Note: the PDK is modified. The flow below ran on ASAP7 with modified .lib files, in which the cells' delays, pin capacitances and power were randomly rescaled. The results are therefore not those of the original ASAP7. The other PDK files (.lef, .gds, wire RC) are unchanged.

$ cat src/rtl/exec_wb_tracker_if.sv
// Issue/complete/forward/writeback bundle between decode, exec units and the in-flight result tracker.
// master = issuing side and completion units; slave = tracker.
interface exec_wb_tracker_if #(
    parameter int DEPTH  = 4,
    parameter int DATA_W = 32,
    parameter int REG_W  = 5
);
    localparam int TW = $clog2(DEPTH);

    logic              issue_valid;
    logic              issue_ready;
    logic              issue_wr;
    logic              issue_fmode;
    logic [REG_W-1:0]  issue_rd;
    logic              issue_imm;
    logic [DATA_W-1:0] issue_data;
    logic [TW-1:0]     issue_tag;

    logic              cmpl_valid;
    logic [TW-1:0]     cmpl_tag;
    logic [DATA_W-1:0] cmpl_data;

    logic [REG_W-1:0]  src1_no;
    logic [REG_W-1:0]  src2_no;
    logic              src1_fmode;
    logic              src2_fmode;
    logic              fwd1_hit;
    logic              fwd2_hit;
    logic [DATA_W-1:0] fwd1_data;
    logic [DATA_W-1:0] fwd2_data;
    logic              hazard;

    logic              flush;
    logic              pending_any;

    logic              wb_valid;
    logic              wb_we;
    logic              wb_fmode;
    logic [REG_W-1:0]  wb_rd;
    logic [DATA_W-1:0] wb_data;

    modport master (
        output issue_valid, issue_wr, issue_fmode, issue_rd, issue_imm, issue_data,
        input  issue_ready, issue_tag,
        output cmpl_valid, cmpl_tag, cmpl_data,
        output src1_no, src2_no, src1_fmode, src2_fmode,
        input  fwd1_hit, fwd2_hit, fwd1_data, fwd2_data, hazard,
        output flush,
        input  pending_any,
        input  wb_valid, wb_we, wb_fmode, wb_rd, wb_data
    );

    modport slave (
        input  issue_valid, issue_wr, issue_fmode, issue_rd, issue_imm, issue_data,
        output issue_ready, issue_tag,
        input  cmpl_valid, cmpl_tag, cmpl_data,
        input  src1_no, src2_no, src1_fmode, src2_fmode,
        output fwd1_hit, fwd2_hit, fwd1_data, fwd2_data, hazard,
        input  flush,
        output pending_any,
        output wb_valid, wb_we, wb_fmode, wb_rd, wb_data
    );
endinterface

$ cat src/rtl/exec_wb_tracker.sv
// Age-ordered ring of in-flight exec results: captures, forwards youngest match, retires in order.
// Forwarding/hazard combinational; writeback 1 cycle after head is ready; issue_ready drops at DEPTH.
module exec_wb_tracker #(
    parameter int DEPTH  = 4,
    parameter int DATA_W = 32,
    parameter int REG_W  = 5
) (
    input  logic               clk,
    input  logic               rstn,
    exec_wb_tracker_if.slave   bus
);
    localparam int TW = $clog2(DEPTH);

    typedef struct packed {
        logic              valid;
        logic              ready;
        logic              wr;
        logic              fmode;
        logic [REG_W-1:0]  rd;
        logic [DATA_W-1:0] data;
    } slot_t;

    slot_t         slots [DEPTH];
    logic [TW-1:0] head;
    logic [TW-1:0] tail;
    logic [TW:0]   count;

    logic          issue_acc;
    logic          retire;
    logic          cmpl_acc;
    logic          m1, m2;
    logic [TW-1:0] i1, i2;
    logic          byp1, byp2;

    // Readiness uses registered count only, so a same-cycle retire never frees the issuing slot.
    assign bus.issue_ready = (count < (TW+1)'(DEPTH));
    assign bus.issue_tag   = tail;
    assign issue_acc       = bus.issue_valid & bus.issue_ready;
    assign retire          = slots[head].valid & slots[head].ready;
    assign cmpl_acc        = bus.cmpl_valid & slots[bus.cmpl_tag].valid & ~slots[bus.cmpl_tag].ready;

    // Int r0 is hardwired zero and is never supplied by the tracker.
    function automatic logic src_match(slot_t s, logic [REG_W-1:0] no, logic fm);
        return s.valid && s.wr && (s.fmode == fm) && (s.rd == no) && (fm || (no != '0));
    endfunction

    // Walk from oldest to youngest so the last match found is the youngest writer.
    always_comb begin
        m1 = 1'b0;
        m2 = 1'b0;
        i1 = '0;
        i2 = '0;
        for (int i = 0; i < DEPTH; i++) begin
            if (src_match(slots[head + TW'(i)], bus.src1_no, bus.src1_fmode)) begin
                m1 = 1'b1;
                i1 = head + TW'(i);
            end
            if (src_match(slots[head + TW'(i)], bus.src2_no, bus.src2_fmode)) begin
                m2 = 1'b1;
                i2 = head + TW'(i);
            end
        end
    end

    assign byp1 = bus.cmpl_valid && (bus.cmpl_tag == i1);
    assign byp2 = bus.cmpl_valid && (bus.cmpl_tag == i2);

    assign bus.fwd1_hit  = m1 && (slots[i1].ready || byp1);
    assign bus.fwd2_hit  = m2 && (slots[i2].ready || byp2);
    assign bus.fwd1_data = !bus.fwd1_hit ? '0 : (slots[i1].ready ? slots[i1].data : bus.cmpl_data);
    assign bus.fwd2_data = !bus.fwd2_hit ? '0 : (slots[i2].ready ? slots[i2].data : bus.cmpl_data);
    assign bus.hazard    = (m1 && !bus.fwd1_hit) || (m2 && !bus.fwd2_hit);

    always_comb begin
        bus.pending_any = 1'b0;
        for (int i = 0; i < DEPTH; i++) begin
            if (slots[i].valid && !slots[i].ready) bus.pending_any = 1'b1;
        end
    end

    // Issue, completion and retire never touch the same slot in one cycle, so their writes are disjoint.
    always_ff @(posedge clk) begin
        if (!rstn || bus.flush) begin
            for (int i = 0; i < DEPTH; i++) slots[i] <= '0;
            head         <= '0;
            tail         <= '0;
            count        <= '0;
            bus.wb_valid <= 1'b0;
            if (!rstn) begin
                bus.wb_we    <= 1'b0;
                bus.wb_fmode <= 1'b0;
                bus.wb_rd    <= '0;
                bus.wb_data  <= '0;
            end
        end else begin
            if (cmpl_acc) begin
                slots[bus.cmpl_tag].ready <= 1'b1;
                slots[bus.cmpl_tag].data  <= bus.cmpl_data;
            end
            if (issue_acc) begin
                slots[tail] <= '{valid: 1'b1, ready: bus.issue_imm, wr: bus.issue_wr,
                                 fmode: bus.issue_fmode, rd: bus.issue_rd, data: bus.issue_data};
                tail        <= tail + 1'b1;
            end
            bus.wb_valid <= retire;
            if (retire) begin
                slots[head].valid <= 1'b0;
                slots[head].ready <= 1'b0;
                head              <= head + 1'b1;
                bus.wb_we         <= slots[head].wr;
                bus.wb_fmode      <= slots[head].fmode;
                bus.wb_rd         <= slots[head].rd;
                bus.wb_data       <= slots[head].data;
            end
            count <= count + (TW+1)'(issue_acc) - (TW+1)'(retire);
        end
    end
endmodule

$ cat src/flat_wrapper.sv
// flat-port wrapper written by rule: the top's interface ports become plain ports
module exec_wb_tracker_flat 
#(
    parameter int DEPTH  = 4,
    parameter int DATA_W = 32,
    parameter int REG_W  = 5
)
  (clk, rstn, bus_issue_valid, bus_issue_wr, bus_issue_fmode, bus_issue_rd, bus_issue_imm, bus_issue_data, bus_issue_ready, bus_issue_tag, bus_cmpl_valid, bus_cmpl_tag, bus_cmpl_data, bus_src1_no, bus_src2_no, bus_src1_fmode, bus_src2_fmode, bus_fwd1_hit, bus_fwd2_hit, bus_fwd1_data, bus_fwd2_data, bus_hazard, bus_flush, bus_pending_any, bus_wb_valid, bus_wb_we, bus_wb_fmode, bus_wb_rd, bus_wb_data);
  exec_wb_tracker_if #(.DEPTH(DEPTH), .DATA_W(DATA_W), .REG_W(REG_W)) bus_i ();
  input  logic clk;
  input  logic rstn;
  input wire logic [$bits(bus_i.issue_valid)-1:0] bus_issue_valid;
  input wire logic [$bits(bus_i.issue_wr)-1:0] bus_issue_wr;
  input wire logic [$bits(bus_i.issue_fmode)-1:0] bus_issue_fmode;
  input wire logic [$bits(bus_i.issue_rd)-1:0] bus_issue_rd;
  input wire logic [$bits(bus_i.issue_imm)-1:0] bus_issue_imm;
  input wire logic [$bits(bus_i.issue_data)-1:0] bus_issue_data;
  output wire logic [$bits(bus_i.issue_ready)-1:0] bus_issue_ready;
  output wire logic [$bits(bus_i.issue_tag)-1:0] bus_issue_tag;
  input wire logic [$bits(bus_i.cmpl_valid)-1:0] bus_cmpl_valid;
  input wire logic [$bits(bus_i.cmpl_tag)-1:0] bus_cmpl_tag;
  input wire logic [$bits(bus_i.cmpl_data)-1:0] bus_cmpl_data;
  input wire logic [$bits(bus_i.src1_no)-1:0] bus_src1_no;
  input wire logic [$bits(bus_i.src2_no)-1:0] bus_src2_no;
  input wire logic [$bits(bus_i.src1_fmode)-1:0] bus_src1_fmode;
  input wire logic [$bits(bus_i.src2_fmode)-1:0] bus_src2_fmode;
  output wire logic [$bits(bus_i.fwd1_hit)-1:0] bus_fwd1_hit;
  output wire logic [$bits(bus_i.fwd2_hit)-1:0] bus_fwd2_hit;
  output wire logic [$bits(bus_i.fwd1_data)-1:0] bus_fwd1_data;
  output wire logic [$bits(bus_i.fwd2_data)-1:0] bus_fwd2_data;
  output wire logic [$bits(bus_i.hazard)-1:0] bus_hazard;
  input wire logic [$bits(bus_i.flush)-1:0] bus_flush;
  output wire logic [$bits(bus_i.pending_any)-1:0] bus_pending_any;
  output wire logic [$bits(bus_i.wb_valid)-1:0] bus_wb_valid;
  output wire logic [$bits(bus_i.wb_we)-1:0] bus_wb_we;
  output wire logic [$bits(bus_i.wb_fmode)-1:0] bus_wb_fmode;
  output wire logic [$bits(bus_i.wb_rd)-1:0] bus_wb_rd;
  output wire logic [$bits(bus_i.wb_data)-1:0] bus_wb_data;
  assign bus_i.issue_valid = bus_issue_valid;
  assign bus_i.issue_wr = bus_issue_wr;
  assign bus_i.issue_fmode = bus_issue_fmode;
  assign bus_i.issue_rd = bus_issue_rd;
  assign bus_i.issue_imm = bus_issue_imm;
  assign bus_i.issue_data = bus_issue_data;
  assign bus_issue_ready = bus_i.issue_ready;
  assign bus_issue_tag = bus_i.issue_tag;
  assign bus_i.cmpl_valid = bus_cmpl_valid;
  assign bus_i.cmpl_tag = bus_cmpl_tag;
  assign bus_i.cmpl_data = bus_cmpl_data;
  assign bus_i.src1_no = bus_src1_no;
  assign bus_i.src2_no = bus_src2_no;
  assign bus_i.src1_fmode = bus_src1_fmode;
  assign bus_i.src2_fmode = bus_src2_fmode;
  assign bus_fwd1_hit = bus_i.fwd1_hit;
  assign bus_fwd2_hit = bus_i.fwd2_hit;
  assign bus_fwd1_data = bus_i.fwd1_data;
  assign bus_fwd2_data = bus_i.fwd2_data;
  assign bus_hazard = bus_i.hazard;
  assign bus_i.flush = bus_flush;
  assign bus_pending_any = bus_i.pending_any;
  assign bus_wb_valid = bus_i.wb_valid;
  assign bus_wb_we = bus_i.wb_we;
  assign bus_wb_fmode = bus_i.wb_fmode;
  assign bus_wb_rd = bus_i.wb_rd;
  assign bus_wb_data = bus_i.wb_data;
  exec_wb_tracker #(.DEPTH(DEPTH), .DATA_W(DATA_W), .REG_W(REG_W)) u_core (.clk(clk), .rstn(rstn), .bus(bus_i));
endmodule
$ cat config.mk
export PLATFORM = asap7
export DESIGN_NAME = exec_wb_tracker_flat
export DESIGN_NICKNAME = d
export VERILOG_FILES = /design/src/rtl/exec_wb_tracker_if.sv /design/src/rtl/exec_wb_tracker.sv /design/src/flat_wrapper.sv
export SDC_FILE = /design/constraint.sdc
export NUM_CORES = 1
export LEC_CHECK = 0
export BUFFER_PORTS_ARGS = -buffer_cell BUFx2_ASAP7_75t_R
export CORE_ASPECT_RATIO = 1.5
export CORE_MARGIN = 1.5
export CORE_UTILIZATION = 61
export CORNER = WC
export DETAILED_ROUTE_END_ITERATION = 10
export PLACE_DENSITY = 0.95
export SYNTH_ARGS = -nofsm -noshare
export SYNTH_HDL_FRONTEND = slang
export SYNTH_SLANG_ARGS = --single-unit
export TNS_END_PERCENT = 10
export WC_NLDM_LIB_FILES = /design/modified/asap7sc7p5t_AO_RVT_SS_nldm_211120.lib /design/modified/asap7sc7p5t_INVBUF_RVT_SS_nldm_220122.lib /design/modified/asap7sc7p5t_OA_RVT_SS_nldm_211120.lib /design/modified/asap7sc7p5t_SIMPLE_RVT_SS_nldm_211120.lib /design/modified/asap7sc7p5t_SEQ_RVT_SS_nldm_220123.lib
$ cat constraint.sdc
# times in ps, capacitances in fF
create_clock -name clk -period 2000 [get_ports clk]
set_input_delay 300 -clock clk [delete_from_list [all_inputs] [get_ports clk]]
set_output_delay 300 -clock clk [all_outputs]
set_load 5 [all_outputs]
$ cat asap7_excerpts/config.mk
# Excerpt of asap7/config.mk
# The design's config.mk overrides what is set with ?=.
export DONT_USE_CELLS          = *x1p*_ASAP7* *xp*_ASAP7*
export DONT_USE_CELLS          += SDF* ICG*
export PLACE_DENSITY ?= 0.60
export MIN_ROUTING_LAYER       ?= M2
export MIN_CLK_ROUTING_LAYER   ?= M4
export MAX_ROUTING_LAYER       ?= M7
$ cat asap7_excerpts/tech.lef
# Excerpt of asap7/lef/asap7_tech_1x_201209.lef
LAYER M2
  TYPE ROUTING ;
  DIRECTION HORIZONTAL ;
  WIDTH 0.018 ;
  PITCH 0.045 0.036 ;
END M2
LAYER M3
  TYPE ROUTING ;
  DIRECTION VERTICAL ;
  PITCH 0.036 ;
  WIDTH 0.018 ;
END M3
LAYER M4
  TYPE ROUTING ;
  DIRECTION HORIZONTAL ;
  PITCH 0.048 ;
  WIDTH 0.024 ;
END M4
LAYER M5
  TYPE ROUTING ;
  DIRECTION VERTICAL ;
  PITCH 0.048 ;
  WIDTH 0.024 ;
END M5
LAYER M6
  TYPE ROUTING ;
  DIRECTION HORIZONTAL ;
  PITCH 0.064 ;
  WIDTH 0.032 ;
END M6
LAYER M7
  TYPE ROUTING ;
  DIRECTION VERTICAL ;
  PITCH 0.064 ;
  WIDTH 0.032 ;
  TYPE ROUTING ;
  DIRECTION VERTICAL ;
END M7
# Excerpt of asap7/lef/asap7sc7p5t_28_R_1x_220121a.lef
SITE asap7sc7p5t
  CLASS CORE ;
  SIZE 0.054 BY 0.270 ;
END asap7sc7p5t
$ cat asap7_excerpts/setRC.tcl
# Excerpt of asap7/setRC.tcl
# Resistance in kohm and capacitance in fF, per um of wire. Final timing uses extracted values instead.
set_layer_rc -layer M2 -resistance 4.62311E-02 -capacitance 1.84542E-01
set_layer_rc -layer M3 -resistance 3.63251E-02 -capacitance 1.53955E-01
set_layer_rc -layer M4 -resistance 2.03083E-02 -capacitance 1.89434E-01
set_layer_rc -layer M5 -resistance 1.93005E-02 -capacitance 1.71593E-01
set_layer_rc -layer M6 -resistance 1.18619E-02 -capacitance 1.76146E-01
set_layer_rc -layer M7 -resistance 1.25311E-02 -capacitance 1.47030E-01
set_wire_rc -signal -resistance 3.23151E-02 -capacitance 1.73323E-01
set_wire_rc -clock -resistance 5.13971E-02 -capacitance 1.44549E-01
$ cat asap7_excerpts/modified/cells.lib
/* Modified .lib (not the original ASAP7 values) */
/* Excerpt of the modified library that the flow read. Cells: for some kinds of gate, the type with
   the most instances after synthesis of run 1. It also covers part of the worst setup path after
   synthesis of run 1. Some of that path's arcs have their delay table, with only the index points
   near the path's slews and loads. Of an arc's conditions, only those that set its delay on the
   path are kept. The other tables are samples, cut to their first index points. Units and nominal
   conditions, the same in each file, are given once. Other cells, attributes and tables are
   omitted. */
/* /design/modified/asap7sc7p5t_AO_RVT_SS_nldm_211120.lib (modified) */
library (asap7sc7p5t_AO_RVT_SS_nldm_211120) {
  delay_model : table_lookup;
  capacitive_load_unit (1,ff);
  leakage_power_unit : "1pW";
  time_unit : "1ps";
  voltage_unit : "1V";
  input_threshold_pct_fall : 50;
  input_threshold_pct_rise : 50;
  nom_voltage : 0.63;
  output_threshold_pct_fall : 50;
  output_threshold_pct_rise : 50;
  slew_lower_threshold_pct_fall : 10;
  slew_lower_threshold_pct_rise : 10;
  slew_upper_threshold_pct_fall : 90;
  slew_upper_threshold_pct_rise : 90;
  lu_table_template (delay_template_7x7_x1) {
    variable_1 : input_net_transition;
    variable_2 : total_output_net_capacitance;
  }
  power_lut_template (power_template_7x7_x1) {
    variable_1 : input_transition_time;
    variable_2 : total_output_net_capacitance;
  }
  cell (AO21x1_ASAP7_75t_R) {
    area : 0.08748;
    leakage_power () {
      value : 781.829;
    }
    pin (Y) {
      direction : output;
      function : "(A1 * A2) + (B)";
      timing () {
        related_pin : "A1";
        timing_sense : positive_unate;
        timing_type : combinational;
        cell_rise (delay_template_7x7_x1) {
          index_1 ("5, 10, 20");
          index_2 ("0.72, 1.44");
          values ( \
            "30.663, 37.1879", \
            "32.2321, 38.7609", \
            "35.267, 41.7531" \
          );
        }
      }
      internal_power () {
        related_pin : "B";
        when : "(!A1 * !A2)";
        rise_power (power_template_7x7_x1) {
          index_1 ("5, 10, 20");
          index_2 ("0.72, 1.44");
          values ( \
            "0.114769, 0.118534", \
            "0.111444, 0.115355", \
            "0.105332, 0.108792" \
          );
        }
      }
    }
    pin (A1) {
      direction : input;
      capacitance : 0.581392;
      rise_capacitance : 0.581392;
      fall_capacitance : 0.572978;
    }
    pin (A2) {
      direction : input;
      capacitance : 0.596925;
      rise_capacitance : 0.596656;
      fall_capacitance : 0.596925;
    }
    pin (B) {
      direction : input;
      capacitance : 0.597929;
      rise_capacitance : 0.593635;
      fall_capacitance : 0.597929;
    }
  }
}
/* /design/modified/asap7sc7p5t_INVBUF_RVT_SS_nldm_220122.lib (modified) */
library (asap7sc7p5t_INVBUF_RVT_SS_nldm_211120) {
  lu_table_template (delay_template_7x7_x1) {
    variable_1 : input_net_transition;
    variable_2 : total_output_net_capacitance;
  }
  cell (BUFx2_ASAP7_75t_R) {
    area : 0.0729;
    leakage_power () {
      value : 1150.4;
    }
    pin (Y) {
      direction : output;
      function : "A";
    }
    pin (A) {
      direction : input;
      capacitance : 0.562215;
      rise_capacitance : 0.562215;
      fall_capacitance : 0.562076;
    }
  }
  cell (BUFx3_ASAP7_75t_R) {
    area : 0.08748;
    pin (Y) {
      direction : output;
      function : "A";
      timing () {
        related_pin : "A";
        timing_sense : positive_unate;
        timing_type : combinational;
        cell_fall (delay_template_7x7_x1) {
          index_1 ("20, 40");
          index_2 ("2.88, 5.76");
          values ( \
            "40.5063, 47.3478", \
            "48.888, 55.7552" \
          );
        }
      }
    }
    pin (A) {
      direction : input;
      capacitance : 0.652355;
      rise_capacitance : 0.652298;
      fall_capacitance : 0.652355;
    }
  }
  cell (INVx1_ASAP7_75t_R) {
    area : 0.04374;
    leakage_power () {
      value : 403.08;
    }
    pin (Y) {
      direction : output;
      function : "!A";
      timing () {
        related_pin : "A";
        timing_sense : negative_unate;
        timing_type : combinational;
        cell_rise (delay_template_7x7_x1) {
          index_1 ("5, 10");
          index_2 ("0.72, 1.44");
          values ( \
            "15.997, 23.5435", \
            "18.8459, 26.4444" \
          );
        }
      }
    }
    pin (A) {
      direction : input;
      capacitance : 0.850786;
      rise_capacitance : 0.850786;
      fall_capacitance : 0.849825;
    }
  }
}
/* /design/modified/asap7sc7p5t_OA_RVT_SS_nldm_211120.lib (modified) */
library (asap7sc7p5t_OA_RVT_SS_nldm_211120) {
  lu_table_template (delay_template_7x7_x1) {
    variable_1 : input_net_transition;
    variable_2 : total_output_net_capacitance;
  }
  cell (OA211x2_ASAP7_75t_R) {
    area : 0.11664;
    leakage_power () {
      value : 1459.07;
    }
    pin (Y) {
      direction : output;
      function : "(A1 * B * C) + (A2 * B * C)";
      timing () {
        related_pin : "B";
        timing_sense : positive_unate;
        timing_type : combinational;
        when : "(A1 * A2 * C)";
        cell_fall (delay_template_7x7_x1) {
          index_1 ("20, 40, 80");
          index_2 ("1.44, 2.88");
          values ( \
            "90.963, 100.795", \
            "102.062, 111.887", \
            "126.08, 135.645" \
          );
        }
      }
    }
    pin (A1) {
      direction : input;
      capacitance : 0.443468;
      rise_capacitance : 0.441053;
      fall_capacitance : 0.443468;
    }
    pin (A2) {
      direction : input;
      capacitance : 0.471775;
      rise_capacitance : 0.471775;
      fall_capacitance : 0.471334;
    }
    pin (B) {
      direction : input;
      capacitance : 0.357643;
      rise_capacitance : 0.357643;
      fall_capacitance : 0.352736;
    }
    pin (C) {
      direction : input;
      capacitance : 0.367653;
      rise_capacitance : 0.367653;
      fall_capacitance : 0.360904;
    }
  }
  cell (OAI21x1_ASAP7_75t_R) {
    area : 0.11664;
    pin (Y) {
      direction : output;
      function : "(!A1 * !A2) + (!B)";
      timing () {
        related_pin : "A1";
        timing_sense : negative_unate;
        timing_type : combinational;
        cell_fall (delay_template_7x7_x1) {
          index_1 ("20, 40, 80");
          index_2 ("0.72, 1.44, 2.88, 5.76");
          values ( \
            "22.7752, 28.3142, 38.4847, 58.5023", \
            "28.3438, 34.9013, 46.4714, 66.9237", \
            "36.3664, 44.8875, 59.0533, 82.48" \
          );
        }
      }
    }
    pin (A1) {
      direction : input;
      capacitance : 1.00768;
      rise_capacitance : 1.00768;
      fall_capacitance : 0.99811;
    }
    pin (A2) {
      direction : input;
      capacitance : 0.85688;
      rise_capacitance : 0.85688;
      fall_capacitance : 0.855049;
    }
    pin (B) {
      direction : input;
      capacitance : 1.14421;
      rise_capacitance : 1.14331;
      fall_capacitance : 1.14421;
    }
  }
}
/* /design/modified/asap7sc7p5t_SIMPLE_RVT_SS_nldm_211120.lib (modified) */
library (asap7sc7p5t_SIMPLE_RVT_SS_nldm_211120) {
  lu_table_template (delay_template_7x7_x1) {
    variable_1 : input_net_transition;
    variable_2 : total_output_net_capacitance;
  }
  power_lut_template (power_template_7x7_x1) {
    variable_1 : input_transition_time;
    variable_2 : total_output_net_capacitance;
  }
  cell (AND3x1_ASAP7_75t_R) {
    area : 0.08748;
    leakage_power () {
      value : 1296.71;
    }
    pin (Y) {
      direction : output;
      function : "(A * B * C)";
      timing () {
        related_pin : "B";
        timing_sense : positive_unate;
        timing_type : combinational;
        cell_rise (delay_template_7x7_x1) {
          index_1 ("160, 320");
          index_2 ("0.72, 1.44");
          values ( \
            "100.858, 111.267", \
            "128.37, 139.712" \
          );
        }
      }
      internal_power () {
        related_pin : "C";
        rise_power (power_template_7x7_x1) {
          index_1 ("5, 10, 20");
          index_2 ("0.72, 1.44");
          values ( \
            "0.0783479, 0.0812593", \
            "0.0764781, 0.0793249", \
            "0.0738736, 0.0765401" \
          );
        }
      }
    }
    pin (A) {
      direction : input;
      capacitance : 0.757162;
      rise_capacitance : 0.754923;
      fall_capacitance : 0.757162;
    }
    pin (B) {
      direction : input;
      capacitance : 0.705364;
      rise_capacitance : 0.705364;
      fall_capacitance : 0.692738;
    }
    pin (C) {
      direction : input;
      capacitance : 0.704273;
      rise_capacitance : 0.704273;
      fall_capacitance : 0.689208;
    }
  }
  cell (FAx1_ASAP7_75t_R) {
    area : 0.20412;
    leakage_power () {
      value : 1781.92;
    }
    pin (CON) {
      direction : output;
      function : "(!A * !B) + (!A * !CI) + (!B * !CI)";
      timing () {
        related_pin : "A";
        timing_sense : negative_unate;
        timing_type : combinational;
        cell_rise (delay_template_7x7_x1) {
          index_1 ("5, 10, 20");
          index_2 ("0.72, 1.44");
          values ( \
            "38.6021, 50.9512", \
            "40.8569, 53.2439", \
            "44.8399, 57.2709" \
          );
        }
      }
    }
    pin (SN) {
      direction : output;
      function : "(A * B * !CI) + (A * !B * CI) + (!A * B * CI) + (!A * !B * !CI)";
    }
    pin (A) {
      direction : input;
      capacitance : 1.63098;
      rise_capacitance : 1.63098;
      fall_capacitance : 1.62778;
    }
    pin (B) {
      direction : input;
      capacitance : 1.78458;
      rise_capacitance : 1.78359;
      fall_capacitance : 1.78458;
    }
    pin (CI) {
      direction : input;
      capacitance : 1.35422;
      rise_capacitance : 1.34975;
      fall_capacitance : 1.35422;
    }
  }
  cell (NAND2x1_ASAP7_75t_R) {
    area : 0.08748;
    leakage_power () {
      value : 744.527;
    }
    pin (Y) {
      direction : output;
      function : "(!A) + (!B)";
    }
    pin (A) {
      direction : input;
      capacitance : 1.09138;
      rise_capacitance : 1.09138;
      fall_capacitance : 1.05306;
    }
    pin (B) {
      direction : input;
      capacitance : 1.09084;
      rise_capacitance : 1.09074;
      fall_capacitance : 1.09084;
    }
  }
  cell (NAND3x1_ASAP7_75t_R) {
    area : 0.16038;
    pin (Y) {
      direction : output;
      function : "(!A) + (!B) + (!C)";
      timing () {
        related_pin : "C";
        timing_sense : negative_unate;
        timing_type : combinational;
        cell_rise (delay_template_7x7_x1) {
          index_1 ("20, 40");
          index_2 ("1.44, 2.88, 5.76, 11.52");
          values ( \
            "59.2545, 77.4992, 113.841, 185.403", \
            "73.5222, 91.9624, 127.926, 199.5" \
          );
        }
      }
    }
    pin (A) {
      direction : input;
      capacitance : 1.42225;
      rise_capacitance : 1.42096;
      fall_capacitance : 1.42225;
    }
    pin (B) {
      direction : input;
      capacitance : 1.38191;
      rise_capacitance : 1.38191;
      fall_capacitance : 1.33017;
    }
    pin (C) {
      direction : input;
      capacitance : 1.32075;
      rise_capacitance : 1.32075;
      fall_capacitance : 1.25887;
    }
  }
  cell (NOR2x1_ASAP7_75t_R) {
    area : 0.08748;
    leakage_power () {
      value : 743.892;
    }
    pin (Y) {
      direction : output;
      function : "(!A * !B)";
    }
    pin (A) {
      direction : input;
      capacitance : 0.977813;
      rise_capacitance : 0.949616;
      fall_capacitance : 0.977813;
    }
    pin (B) {
      direction : input;
      capacitance : 0.99388;
      rise_capacitance : 0.99388;
      fall_capacitance : 0.992088;
    }
  }
  cell (NOR2x2_ASAP7_75t_R) {
    area : 0.1458;
    pin (Y) {
      direction : output;
      function : "(!A * !B)";
      timing () {
        related_pin : "B";
        timing_sense : negative_unate;
        timing_type : combinational;
        cell_rise (delay_template_7x7_x1) {
          index_1 ("20, 40, 80");
          index_2 ("2.88, 5.76");
          values ( \
            "22.1247, 31.7431", \
            "27.8891, 38.2592", \
            "35.2084, 49.1381" \
          );
        }
      }
    }
    pin (A) {
      direction : input;
      capacitance : 1.88254;
      rise_capacitance : 1.82888;
      fall_capacitance : 1.88254;
    }
    pin (B) {
      direction : input;
      capacitance : 2.00431;
      rise_capacitance : 2.00431;
      fall_capacitance : 2.00169;
    }
  }
  cell (OR2x2_ASAP7_75t_R) {
    area : 0.08748;
    leakage_power () {
      value : 1031.17;
    }
    pin (Y) {
      direction : output;
      function : "(A) + (B)";
    }
    pin (A) {
      direction : input;
      capacitance : 0.506146;
      rise_capacitance : 0.497168;
      fall_capacitance : 0.506146;
    }
    pin (B) {
      direction : input;
      capacitance : 0.520898;
      rise_capacitance : 0.520898;
      fall_capacitance : 0.519822;
    }
  }
  cell (OR5x1_ASAP7_75t_R) {
    area : 0.11664;
    pin (Y) {
      direction : output;
      function : "(A) + (B) + (C) + (D) + (E)";
      timing () {
        related_pin : "A";
        timing_sense : positive_unate;
        timing_type : combinational;
        cell_fall (delay_template_7x7_x1) {
          index_1 ("20, 40, 80");
          index_2 ("0.72, 1.44");
          values ( \
            "72.9719, 81.4708", \
            "78.0018, 86.4798", \
            "89.6938, 98.1982" \
          );
        }
      }
    }
    pin (A) {
      direction : input;
      capacitance : 0.516872;
      rise_capacitance : 0.516872;
      fall_capacitance : 0.514644;
    }
    pin (B) {
      direction : input;
      capacitance : 0.465171;
      rise_capacitance : 0.458498;
      fall_capacitance : 0.465171;
    }
    pin (C) {
      direction : input;
      capacitance : 0.463518;
      rise_capacitance : 0.454831;
      fall_capacitance : 0.463518;
    }
    pin (D) {
      direction : input;
      capacitance : 0.464887;
      rise_capacitance : 0.454656;
      fall_capacitance : 0.464887;
    }
    pin (E) {
      direction : input;
      capacitance : 0.504687;
      rise_capacitance : 0.493397;
      fall_capacitance : 0.504687;
    }
  }
  cell (XNOR2x2_ASAP7_75t_R) {
    area : 0.16038;
    leakage_power () {
      value : 2984.76;
    }
    pin (Y) {
      direction : output;
      function : "(A * B) + (!A * !B)";
      timing () {
        related_pin : "A";
        timing_sense : positive_unate;
        timing_type : combinational;
        when : "B";
        cell_rise (delay_template_7x7_x1) {
          index_1 ("5, 10, 20");
          index_2 ("1.44, 2.88, 5.76");
          values ( \
            "34.804, 41.2271, 52.325", \
            "36.2484, 42.6737, 53.7728", \
            "39.0951, 45.5087, 56.6112" \
          );
        }
      }
    }
    pin (A) {
      direction : input;
      capacitance : 1.16383;
      rise_capacitance : 1.16278;
      fall_capacitance : 1.16383;
    }
    pin (B) {
      direction : input;
      capacitance : 1.10784;
      rise_capacitance : 1.10784;
      fall_capacitance : 0.998006;
    }
  }
}
/* /design/modified/asap7sc7p5t_SEQ_RVT_SS_nldm_220123.lib (modified) */
library (asap7sc7p5t_SEQ_RVT_SS_nldm_220123) {
  lu_table_template (delay_template_7x7) {
    variable_1 : input_net_transition;
    variable_2 : total_output_net_capacitance;
  }
  power_lut_template (passive_power_template_7x1) {
    variable_1 : input_transition_time;
  }
  cell (DFFHQNx1_ASAP7_75t_R) {
    area : 0.2916;
    leakage_power () {
      value : 1479.67;
    }
    pin (QN) {
      direction : output;
      function : "IQN";
      timing () {
        related_pin : "CLK";
        timing_sense : non_unate;
        timing_type : rising_edge;
        cell_rise (delay_template_7x7) {
          index_1 ("5, 10, 20");
          index_2 ("0.72, 1.44");
          values ( \
            "104.029, 115.567", \
            "106.758, 118.288", \
            "112.315, 123.838" \
          );
        }
      }
    }
    pin (CLK) {
      direction : input;
      capacitance : 0.589562;
      rise_capacitance : 0.589468;
      fall_capacitance : 0.589562;
      internal_power () {
        when : "(!D * !QN)";
        fall_power (passive_power_template_7x1) {
          index_1 ("5, 10, 20");
          values ( \
            "0.356529, 0.354867, 0.351631" \
          );
        }
      }
    }
    pin (D) {
      direction : input;
      capacitance : 0.692638;
      rise_capacitance : 0.692638;
      fall_capacitance : 0.684627;
    }
    ff (IQN,IQNN) {
      clocked_on : "CLK";
      next_state : "!D";
    }
  }
}
The following results are with the modified .lib, not the original.
* After elaboration in Yosys (flattened, before gate mapping) *
Memories as Yosys holds them, arrays and structs flattened. A register that Yosys moved wholly into a read port is not among the register bits.
Cells that the tools add are included.

storage, ports and cells
  register bits = 47
  bits in latches = 0
  memory bits (writable) = 164
  bits in read-only memories = 0
  memories = 1

operators by class
  add/sub/neg operators = 6
  multiply operators = 0
  divide/modulo/power cells = 0
  order comparisons = 1
  eq/ne operators = 19
  shifts and indexed selects = 0
  muxes and demuxes = 57
  bitwise logic cells = 5
  reduce and logical (&&, ||, !) cells = 58

memories
  name          words  bits a word  rd ports  clocked after memory_dff  wr ports  RTL line               RTL
  u_core.slots  4      41           11        1                         4         exec_wb_tracker.sv:23  slot_t slots [DEPTH];

operators by type and width
  cell                 count
  $mux 32              7
  $mux 41              3
  $reduce_or 41->1     3
  $eq 5x5->1           8
  $logic_and 1x1->1    38
  $mux 2               15
  $mux 1               29
  $mux 5               3
  $reduce_bool 5->1    2
  $eq 1x1->1           8
  $logic_not 1->1      7
  $logic_or 1x1->1     6
  $add 2x1->2 const B  2
  $add 2x2->2 const B  2
  $and 1x1->1          4
  $eq 2x2->1           2
  $add 3x1->3          1
  $lt 3x3->1 const B   1
  $sub 3x1->3          1
  $ne 2x2->1 const B   1
  $reduce_and 2->1     1
  $reduce_bool 2->1    1
  $not 1->1            1

* Logic depth before layout (Yosys ltp) *
Gate-level depths: netlist of run 1.
An unclocked memory read counts as a cell.

  word-level depth = 16
  mapped depth = 17
  gate-level depth less buffers = 12

* Worst setup path before layout of run 1 *
OpenSTA, ideal clock, no wires.

  kind = input -> output
  start = input port bus_src2_no[3]
  end = output port bus_fwd2_data[22]
  data arrival time = 1370.8 ps
  path slack = 329.2 ps
  cell stages on the path = 15
  buffers on the path = 3
  cells stage by stage = BUFx2 > OR4x1 > OR3x1 > OA31x2 > OA221x2 > NAND3x1 > AND3x1 > OAI21x1 > OA21x2 > OR5x1 > BUFx3 > OA211x2 > NOR2x2 > BUFx3 > OA21x2

between the ends
  word-level cells in the longest chain between the ends = 12
  elaborated cells between the ends (all ways) = 29
  those cells by class = eq/ne (5); mux (10); reduce/logical (13); memory (1)

ends and longest elaborated chain
  what                                                                   RTL line               RTL
  start: declaration                                                     flat_wrapper.sv:24     input wire logic [$bits(bus_i.src2_no)-1:0] bus_src2_no;
  parallel branches: the longest is 10 deep, another holds $mem_v2 4x41  -
  $logic_and 1x1->1 *                                                    exec_wb_tracker.sv:69  assign bus.fwd2_hit = m2 && (slots[i2].ready || byp2);
  via bus_fwd2_hit                                                       flat_wrapper.sv:28     output wire logic [$bits(bus_i.fwd2_hit)-1:0] bus_fwd2_hit;
  $mux 32 *                                                              exec_wb_tracker.sv:71  assign bus.fwd2_data = !bus.fwd2_hit ? '0 : (slots[i2].ready ? slots[i2].data : bus.cmpl_data);
  end: declaration                                                       flat_wrapper.sv:30     output wire logic [$bits(bus_i.fwd2_data)-1:0] bus_fwd2_data;

Mark *: on every way through the listed nets, which the timed path passes.

* Worst setup path after layout of run 1 *
  start = register u_core.head[0]
  end = output port bus_fwd2_data[21]

between the ends
  word-level cells in the longest chain between the ends = 14
  elaborated cells between the ends (all ways) = 35
  those cells by class = add/sub (3); eq/ne (7); mux (9); reduce/logical (15); memory (1)

ends and longest elaborated chain
  what                                                                   RTL line                RTL
  start: declaration                                                     exec_wb_tracker.sv:24   logic [TW-1:0] head;
  start signal: assignment                                               exec_wb_tracker.sv:109  head <= head + 1'b1;
  parallel branches: the longest is 13 deep, another holds $mem_v2 4x41  -
  $mux 32 *                                                              exec_wb_tracker.sv:71

Every way passes the cells marked *.

* Use of the excerpt's cells after synthesis of run 1 *
instances and area
  cell              count  total area (µm²)
  AO21x1            282    24.669
  AND3x1            217    18.983
  DFFHQNx1          213    62.111
  NOR2x1            212    18.546
  BUFx2             207    15.090
  INVx1             157    6.867
  OR2x2             116    10.148
  NAND2x1           110    9.623
  OA211x2           104    12.131
  OAI21x1           56     6.532
  BUFx3             40     3.499
  XNOR2x2           29     4.651
  NAND3x1           5      0.802
  OR5x1             5      0.583
  FAx1              1      0.204
  NOR2x2            1      0.146
  other types (31)  548    65.610
  all cells         2303   260.195

* Cell delays on the worst setup path before layout of run 1 *
OpenSTA, ideal clock, no wires.

launch
  kind = input -> output
  arrival at the input port = 300.0 ps

arc by arc
  cell     pins     edges         input transition (ps)  fanout  load capacitance (fF)  arc delay (ps)  arrival at the output (ps)
  BUFx2    A -> Y   fall -> fall  0.0                    8       6.59                   49.2            349.2
  OR4x1    B -> Y   fall -> fall  47.8                   2       1.75                   84.3            433.5
  OR3x1    C -> Y   fall -> fall  40.0                   2       1.13                   63.7            497.2
  OA31x2   B1 -> Y  fall -> fall  28.5                   2       1.34                   76.6            573.8
  OA221x2  C -> Y   fall -> fall  31.7                   1       1.26                   73.0            646.8
  NAND3x1  C -> Y   fall -> rise  32.5                   5       4.52                   107.2           754.0
  AND3x1   B -> Y   rise -> rise  163.2                  1       1.01                   105.6           859.5
  OAI21x1  A1 -> Y  rise -> fall  45.8                   2       1.66                   38.2            897.7
  OA21x2   B -> Y   fall -> fall  59.3                   1       0.51                   62.0            959.7
  OR5x1    A -> Y   fall -> fall  22.4                   1       0.65                   72.8            1032.5
  BUFx3    A -> Y   fall -> fall  30.5                   7       4.60                   49.0            1081.5
  OA211x2  B -> Y   fall -> fall  27.8                   2       2.45                   102.2           1183.7
  NOR2x2   B -> Y   fall -> rise  46.9                   6       3.34                   30.9            1214.6
  BUFx3    A -> Y   rise -> rise  40.1                   10      9.69                   64.0            1278.6
  OA21x2   B -> Y   rise -> rise  62.8                   1       5.00                   92.1            1370.8

end of the path
  data arrival time = 1370.8 ps
  data required time = 1700.0 ps
  path slack = 329.2 ps

The following results are with the modified .lib, not the original.
==> results_dict.tcl, run 1 <==
set metrics [dict create \
    hold_viol 0 \
    finalMaxSlewViolations 64 \
    grt_max_degree 100 \
    final_area_um2 272.0 \
    syn_to_final_growth_pct 4.550 \
    syn_inst 2303 \
    period_minus_slack_ps 1982 \
    arrival_ps 1682 \
    slowest_stage "DFFHQNx3" \
    synth_cell_type_count 47 \
    seq_area_frac_synth_pct 23.87 \
    clockPowerShare_pct 42.2 \
    max_freq_mhz 504.5 \
    ant_nets 0 \
    slew_headroom_pct -6.300 \
    via_count 23220 \
    diodes 0 \
    p_int_uw 134.1 \
    min_path_type "reg -> reg" \
    max_cap_violations 0 \
    synth-compound-area-share_pct 31.35 \
    m2_length_um 1906 \
    io_buffers 201 \
    cts-root-buf "BUFx8" \
    ir_drop_v 0.0005182 \
    cts_htree_levels 1 \
    r2r_end "u_core.bus.wb_data[24]$_SDFFCE_PP0P_" \
    worst-setup-path-type "reg -> out" \
    postCtsHoldBufs 0 \
    grt_overflow 0 \
    dr_wl_m3_um 3954 \
    critical_path_buf_inv_count 3 \
    p_per_area_nw_per_um2 732.3 \
    fp.dieW_um 19.86 \
    core_area_um2 423.1 \
    synth_comb_area_leader "simple AND/OR/NAND/NOR gates" \
    place_congestion 0.5955 \
    synth_fa_ha_area_share_pct 0.07845 \
    clk_pin_slew_ps 31 \
    layout_common_cells "AO21x1, AND3x1, BUFx2" \
    synth_seq_cells 213 \
    die_y_um 28.30 \
    worstPathCellList "BUFx6f, BUFx8, NAND2x1, OA211x2, OAI21x1, AO22x1, OR5x1, NAND3x2, NOR2x1, AO21x1, OR5x1, OA211x2, NOR2x2, OA21x2, BUFx2" \
    slowest_delay_ps 198 \
    power_switching_uw 62.65 \
    cts_buffers 14 \
    mostFrequentLayoutCell "AO21x1" \
    dpl_cell_area_um2 265.4 \
    wl_um 7672 \
    ys.flop_type "DFFHQNx1" \
    hold_start "u_core.bus.wb_fmode$_SDFFCE_PP0P_" \
    ios 202 \
    synth_fp_nets 2395 \
    crit_fanout 56 \
    synth_area_per_cell_um2 0.1130 \
    switching_share_pct 31.45 \
    worstSetupStartpointType "flop" \
    initial_core_util_pct 61.50 \
    hpwl_um 4922 \
    rows 93 \
    required_ps 1700 \
    die_area_um2 562.0 \
    track_usage_pct 15.59 \
    grt_pass1_wl_um 11160 \
    worstHoldEndpoint "u_core.bus.wb_fmode$_SDFFCE_PP0P_" \
    async_reset_ff_share_pct 0 \
    violations "slew limit" \
    drc 0 \
    cts_tree "built" \
    clock_latency_ps 154 \
    tightest_slew_ps 340.2 \
    drt-pass1-iter-count 4 \
    path_delay_family "simple AND/OR/NAND/NOR gates" \
    setup_viol 0 \
    synth_xor_area_share_pct 2.466 \
    finalNetCount 2415 \
    fin_crit_sh_pct 99.11 \
    endpoint_kind "output port" \
    whs_path_depth 2 \
    combPwrFrac_pct 16.2 \
    reg2reg_setup_slack_ps 709 \
    grt_pass1_vias 20790 \
    total_power_uw 199.2 \
    p_leak_nw 2478 \
    clock_sinks 213 \
    wl_m4_um 1372 \
    status "finished, violations left" \
    skew_ps 13.23 \
    vias_per_cell 9.223 \
    synthSimpleGateAreaFrac_pct 31.88 \
    drtIter0Drc 880 \
    drive_above_1_share_pct 34.53 \
    yosysWarningCount 1 \
    syn_area_um2 260.2 \
    avgRoutedWirePerCell_um 3.048 \
    sequentialPowerShare_pct 41.6 \
    clock_path_buffers 3 \
    rr_worst_depth 9 \
]
metrics by stage:
step	utilization (%)	cells	worst slack, ps	TNS, ps	hold WS, ps
finish	64.30	2517	17.71	0	149.3
global route	64.30	2517	-6.560	-22.61	156.1
CTS	64.05	2510	-9.129	-15.76	150.4
detailed placement	62.74	2485	103.1	0	147.4
global placement	62.74	2485	130.7	0	150.7
floorplan	-	2303	329.2	0	143.5
how the worst max path moves through the flow:
stage                                 from  depth (start not counted)                end
2_1_floorplan               bus_src2_no[3]                         15  bus_fwd2_data[22]
3_3_place_gp   u_core.head[0]$_SDFFE_PP0P_                         15  bus_fwd1_data[30]
3_5_place_dp   u_core.head[0]$_SDFFE_PP0P_                         15   bus_fwd1_data[0]
4_1_cts        u_core.head[1]$_SDFFE_PP0P_                         15  bus_fwd1_data[29]
5_1_grt        u_core.head[0]$_SDFFE_PP0P_                         15  bus_fwd2_data[21]
6_report       u_core.head[0]$_SDFFE_PP0P_                         15  bus_fwd2_data[21]
cell type report:
type	count	area, µm²
Clock buffer	21	5.074
Clock inverter	3	0.1895
Fill cell	2064	151.0
Inverter	158	7.100
Multi-Input combinational cell	1680	171.6
Sequential cell	213	62.23
Tap cell	186	5.424
Timing Repair Buffer	256	20.41
logic make-up (layout without fill, tap and decap cells):
logic type | count (synthesis) | count (layout)
AO/OA/AOI/OAI | 716 | 718
XOR/XNOR | 40 | 40
adder cells (fa/ha/maj) | 1 | 1
buffers and inverters | 413 | 438
flip-flops | 213 | 213
AND/OR/NAND/NOR | 920 | 921
synthesized netlist by cell type (3+ instances only):
master	number	share of area, %
AND2x2	106	3.6
AND3x1	217	7.3
AND4x1	7	0.27
AND5x1	8	0.36
AO211x2	8	0.72
AO21x1	282	9.5
AO221x1	33	1.8
AO22x1	5	0.25
AO32x1	66	3.0
AOI211x1	9	0.61
AOI21x1	12	0.54
AOI22x1	8	0.45
BUFx12f	3	0.30
BUFx2	207	5.8
BUFx3	40	1.3
BUFx4f	3	0.13
DFFHQNx1	213	24
INVx1	157	2.6
NAND2x1	110	3.7
NAND3x1	5	0.31
NOR2x1	212	7.1
NOR3x1	6	0.37
OA211x2	104	4.7
OA21x2	58	2.3
OA222x2	64	4.3
OAI21x1	56	2.5
OAI22x1	3	0.17
OR2x2	116	3.9
OR3x1	83	2.8
OR4x1	38	1.5
OR5x1	5	0.22
XNOR2x2	29	1.8
XOR2x2	11	0.68
sequential cells by signal, indices dropped and copies added (netlist names), named ones only:
signal	flops
u_core.bus.issue_tag	2
u_core.bus.wb_data	32
u_core.bus.wb_fmode	1
u_core.bus.wb_rd	5
u_core.bus.wb_valid	1
u_core.bus.wb_we	1
u_core.count	3
u_core.head	2
u_core.slots	164
timing repair:
action / in CTS / in global routing
setup endpoints to repair: 64 / 64
setup buffers: 0 / 5
gates resized for setup: 6 / 14
pin swaps: 3 / 3
gates cloned: 1 / 2
metal layers:
metal | GRT usage [%] | share of wire, % | vias to the layer above
M3 | 35.02 | 52 | 2621
M1 | - | - | 8251
M4 | 4.510 | 18 | 382
M2 | 30.33 | 25 | 11950
M6 | 0.05578 | 0.065 | 2
M5 | 5.325 | 5.6 | 7
M7 | 0.04960 | 0.026 | -
worst reg2reg max path: stages (launching register included):
cell	delay, ps
DFFHQNx3	206
INVx3	99
BUFx4	128
OA211x2	183
NOR2x1	23
AO21x1	78
OR2x2	157
INVx3	156
BUFx2	156
AO21x1	89
power by group through the flow:
stage          Clock [mW]  Sequential (mW)  Combinational, mW
2_1_floorplan           0           0.0855             0.0249
3_3_place_gp            0           0.0858             0.0309
3_5_place_dp            0           0.0859             0.0314
4_1_cts            0.0834           0.0830             0.0315
5_1_grt            0.0864           0.0830             0.0330
6_report           0.0840           0.0830             0.0323
No activity file was read; power rests on OpenSTA's default activity.
==> inputs of run 2 (changes only) <==
Settings changed: CORE_UTILIZATION 61 to 66, CTS_CLUSTER_SIZE set to 12.
Clock period 2000 ps to 2480 ps, I/O delays scaled along.
The following results are with the modified .lib, not the original.
==> results_dict.tcl, run 2 (same netlist as run 1, synthesis figures left out) <==
set metrics [dict create \
    regMostFlops "u_core.slots" \
    largest_reg_flops 164 \
    rr_worst_depth 10 \
    total_power_uw 174.1 \
    critical_path_cell_count 15 \
    crit_start "u_core.head[1]$_SDFFE_PP0P_" \
    max_freq_mhz 437.1 \
    avgRoutedWirePerCell_um 3.027 \
    grt_pass1_vias 21130 \
    wl_um 7564 \
    cts_tree "built" \
    postCtsSetupBuffers 0 \
    p_leak_nw 2455 \
    vias_per_cell 9.328 \
    max_cap_violations 0 \
    grt_pass1_wl_um 11150 \
    r2r_end "u_core.slots[0][39]$_SDFFE_PP0P_" \
    drc 0 \
    diodes 0 \
    grt_max_degree 87 \
    tightest_slew_ps 316.3 \
    io_buffers 201 \
    endpoint "bus_fwd2_data[20]" \
    status "finished clean" \
    ir_drop_v 0.0006241 \
    ant_nets 0 \
    drtIter0Drc 649 \
    cts-root-buf "BUFx8" \
    dpl_cell_area_um2 264.4 \
    setup_viol 0 \
    clock_path_buffers 3 \
    worst-setup-path-type "reg -> out" \
    required_ps 2108 \
    slowest_stage "DFFHQNx3" \
    arrival_ps 1916 \
    final_area_um2 271.3 \
    finalNetCount 2407 \
    clock_sinks 213 \
    wl_m4_um 1266 \
    dr_wl_m3_um 3891 \
    slew_headroom_pct 1.150 \
    ios 202 \
    die_area_um2 524.8 \
    path_delay_family "compound AO/OA/AOI/OAI gates" \
    top_regs "u_core.slots (164), u_core.bus.wb_data (32), u_core.bus.wb_rd (5)" \
    layout_common_cells "AO21x1, BUFx2, AND3x1" \
    min_path_type "reg -> reg" \
    track_usage_pct 16.48 \
    clock_latency_ps 163 \
    syn_to_final_growth_pct 4.270 \
    slowest_delay_ps 244 \
    crit_fanout 33 \
    rows 89 \
    fin_crit_sh_pct 92.25 \
    p_per_area_nw_per_um2 641.5 \
    drive_above_1_share_pct 34.17 \
    skew_ps 16.58 \
    clk_pin_slew_ps 23 \
    cts_buffers 21 \
    endpoint_kind "output port" \
    worstSetupStartpointType "flop" \
    worstPathCellList "INVx3, BUFx2, AND4x1, OA31x2, OA21x2, AND5x2, AND2x2, OAI21x1, OA21x2, OR5x1, BUFx2, OA211x2, NOR2x2, OA21x2, BUFx2" \
    reg2reg_setup_slack_ps 1038 \
    drt-pass1-iter-count 4 \
    m2_length_um 1907 \
    initial_core_util_pct 67.06 \
    rsz0062_at_grt "false" \
    core_area_um2 388.0 \
    hpwl_um 5013 \
    via_count 23310 \
    postCtsHoldBufs 0 \
    ctsResizeCount 0 \
    fp.dieW_um 19.21 \
    cts_htree_levels 1 \
    finalMaxSlewViolations 0 \
    critical_path_buf_inv_count 4 \
    place_congestion 0.6106 \
    period_minus_slack_ps 2288 \
    tns_ps 0 \
    grt_overflow 0 \
    fill_cells 1917 \
    hold_viol 0 \
    die_y_um 27.32 \
    mostFrequentLayoutCell "AO21x1" \
]
run 2: cell count changes in the layout (fill, tap and decap cells not counted), moves of 2 or more:
cell | before | now
BUFx3 | 14 | 9
BUFx2 | 217 | 225
BUFx6f | 8 | 1
BUFx4 | 5 | 0
NAND2x2 | 4 | 2
NAND2x1 | 108 | 110
OA21x2 | 60 | 58
BUFx16f | 12 | 18
run 2: through the flow:
| stage | worst slack, ps | utilization, % | std cells | hold slack [ps] |
|---|---|---|---|---|
| 2_1_floorplan | 665.2 | - | 2303 | 143.5 |
| 6_report | 192.3 | 69.93 | 2499 | 159.9 |
| 5_1_grt | 160.9 | 69.93 | 2499 | 167.4 |
| 4_1_cts | 219.4 | 69.93 | 2499 | 158.1 |
| 3_5_place_dp | 382.0 | 68.16 | 2470 | 154.8 |
| 3_3_place_gp | 413.3 | 68.16 | 2470 | 152.2 |
run 2: final cells by class:
| cell class | instances | area (µm²) | area share (%) |
|---|---|---|---|
| multi-input combinational | 1677 | 171.1 | 63.08 |
| clock inverter | 1 | 0.05832 | 0.02150 |
| timing repair buffer | 244 | 18.78 | 6.922 |
| tap | 178 | 5.190 | 1.913 |
| sequential | 213 | 62.23 | 22.94 |
| inverter | 158 | 7.100 | 2.617 |
| clock buffer | 28 | 6.809 | 2.510 |
run 2: metal layers:
| metal | vias up | global-route usage, % | share of wire, % |
|---|---|---|---|
| M1 | 8228 | - | - |
| M2 | 12040 | 31.24 | 25 |
| M3 | 2592 | 36.85 | 51 |
| M4 | 426 | 4.695 | 17 |
| M5 | 12 | 6.584 | 6.4 |
| M6 | 8 | 0.03570 | 0.026 |
| M7 | - | 0.2784 | 0.17 |
run 2: worst min-delay path by stage:
stage | slack [ps] | startpoint | endpoint | depth (start not counted)
after floorplan | 143 | u_core.bus.wb_fmode$_SDFFCE_PP0P_ | u_core.bus.wb_fmode$_SDFFCE_PP0P_ | 2
after global placement | 152 | u_core.bus.wb_fmode$_SDFFCE_PP0P_ | u_core.bus.wb_fmode$_SDFFCE_PP0P_ | 2
after detailed placement | 155 | u_core.bus.wb_fmode$_SDFFCE_PP0P_ | u_core.bus.wb_fmode$_SDFFCE_PP0P_ | 2
after CTS | 158 | u_core.bus.wb_fmode$_SDFFCE_PP0P_ | u_core.bus.wb_fmode$_SDFFCE_PP0P_ | 2
after global routing | 167 | u_core.bus.wb_we$_SDFFCE_PP0P_ | u_core.bus.wb_we$_SDFFCE_PP0P_ | 2
final | 160 | u_core.bus.wb_we$_SDFFCE_PP0P_ | u_core.bus.wb_we$_SDFFCE_PP0P_ | 2
run 2: tightest hold or removal path, cell delays in order, from the launching register on:
cell,delay (ps)
DFFHQNx1,122
OR3x1,39
NAND2x1,26
run 2: power breakdown:
group / leakage (nW) / internal [mW] / switching [mW]
clock: 88.1 / 0.0436 / 0.0368
combinational: 2110 / 0.0108 / 0.0134
sequential: 256 / 0.0648 / 0.00222
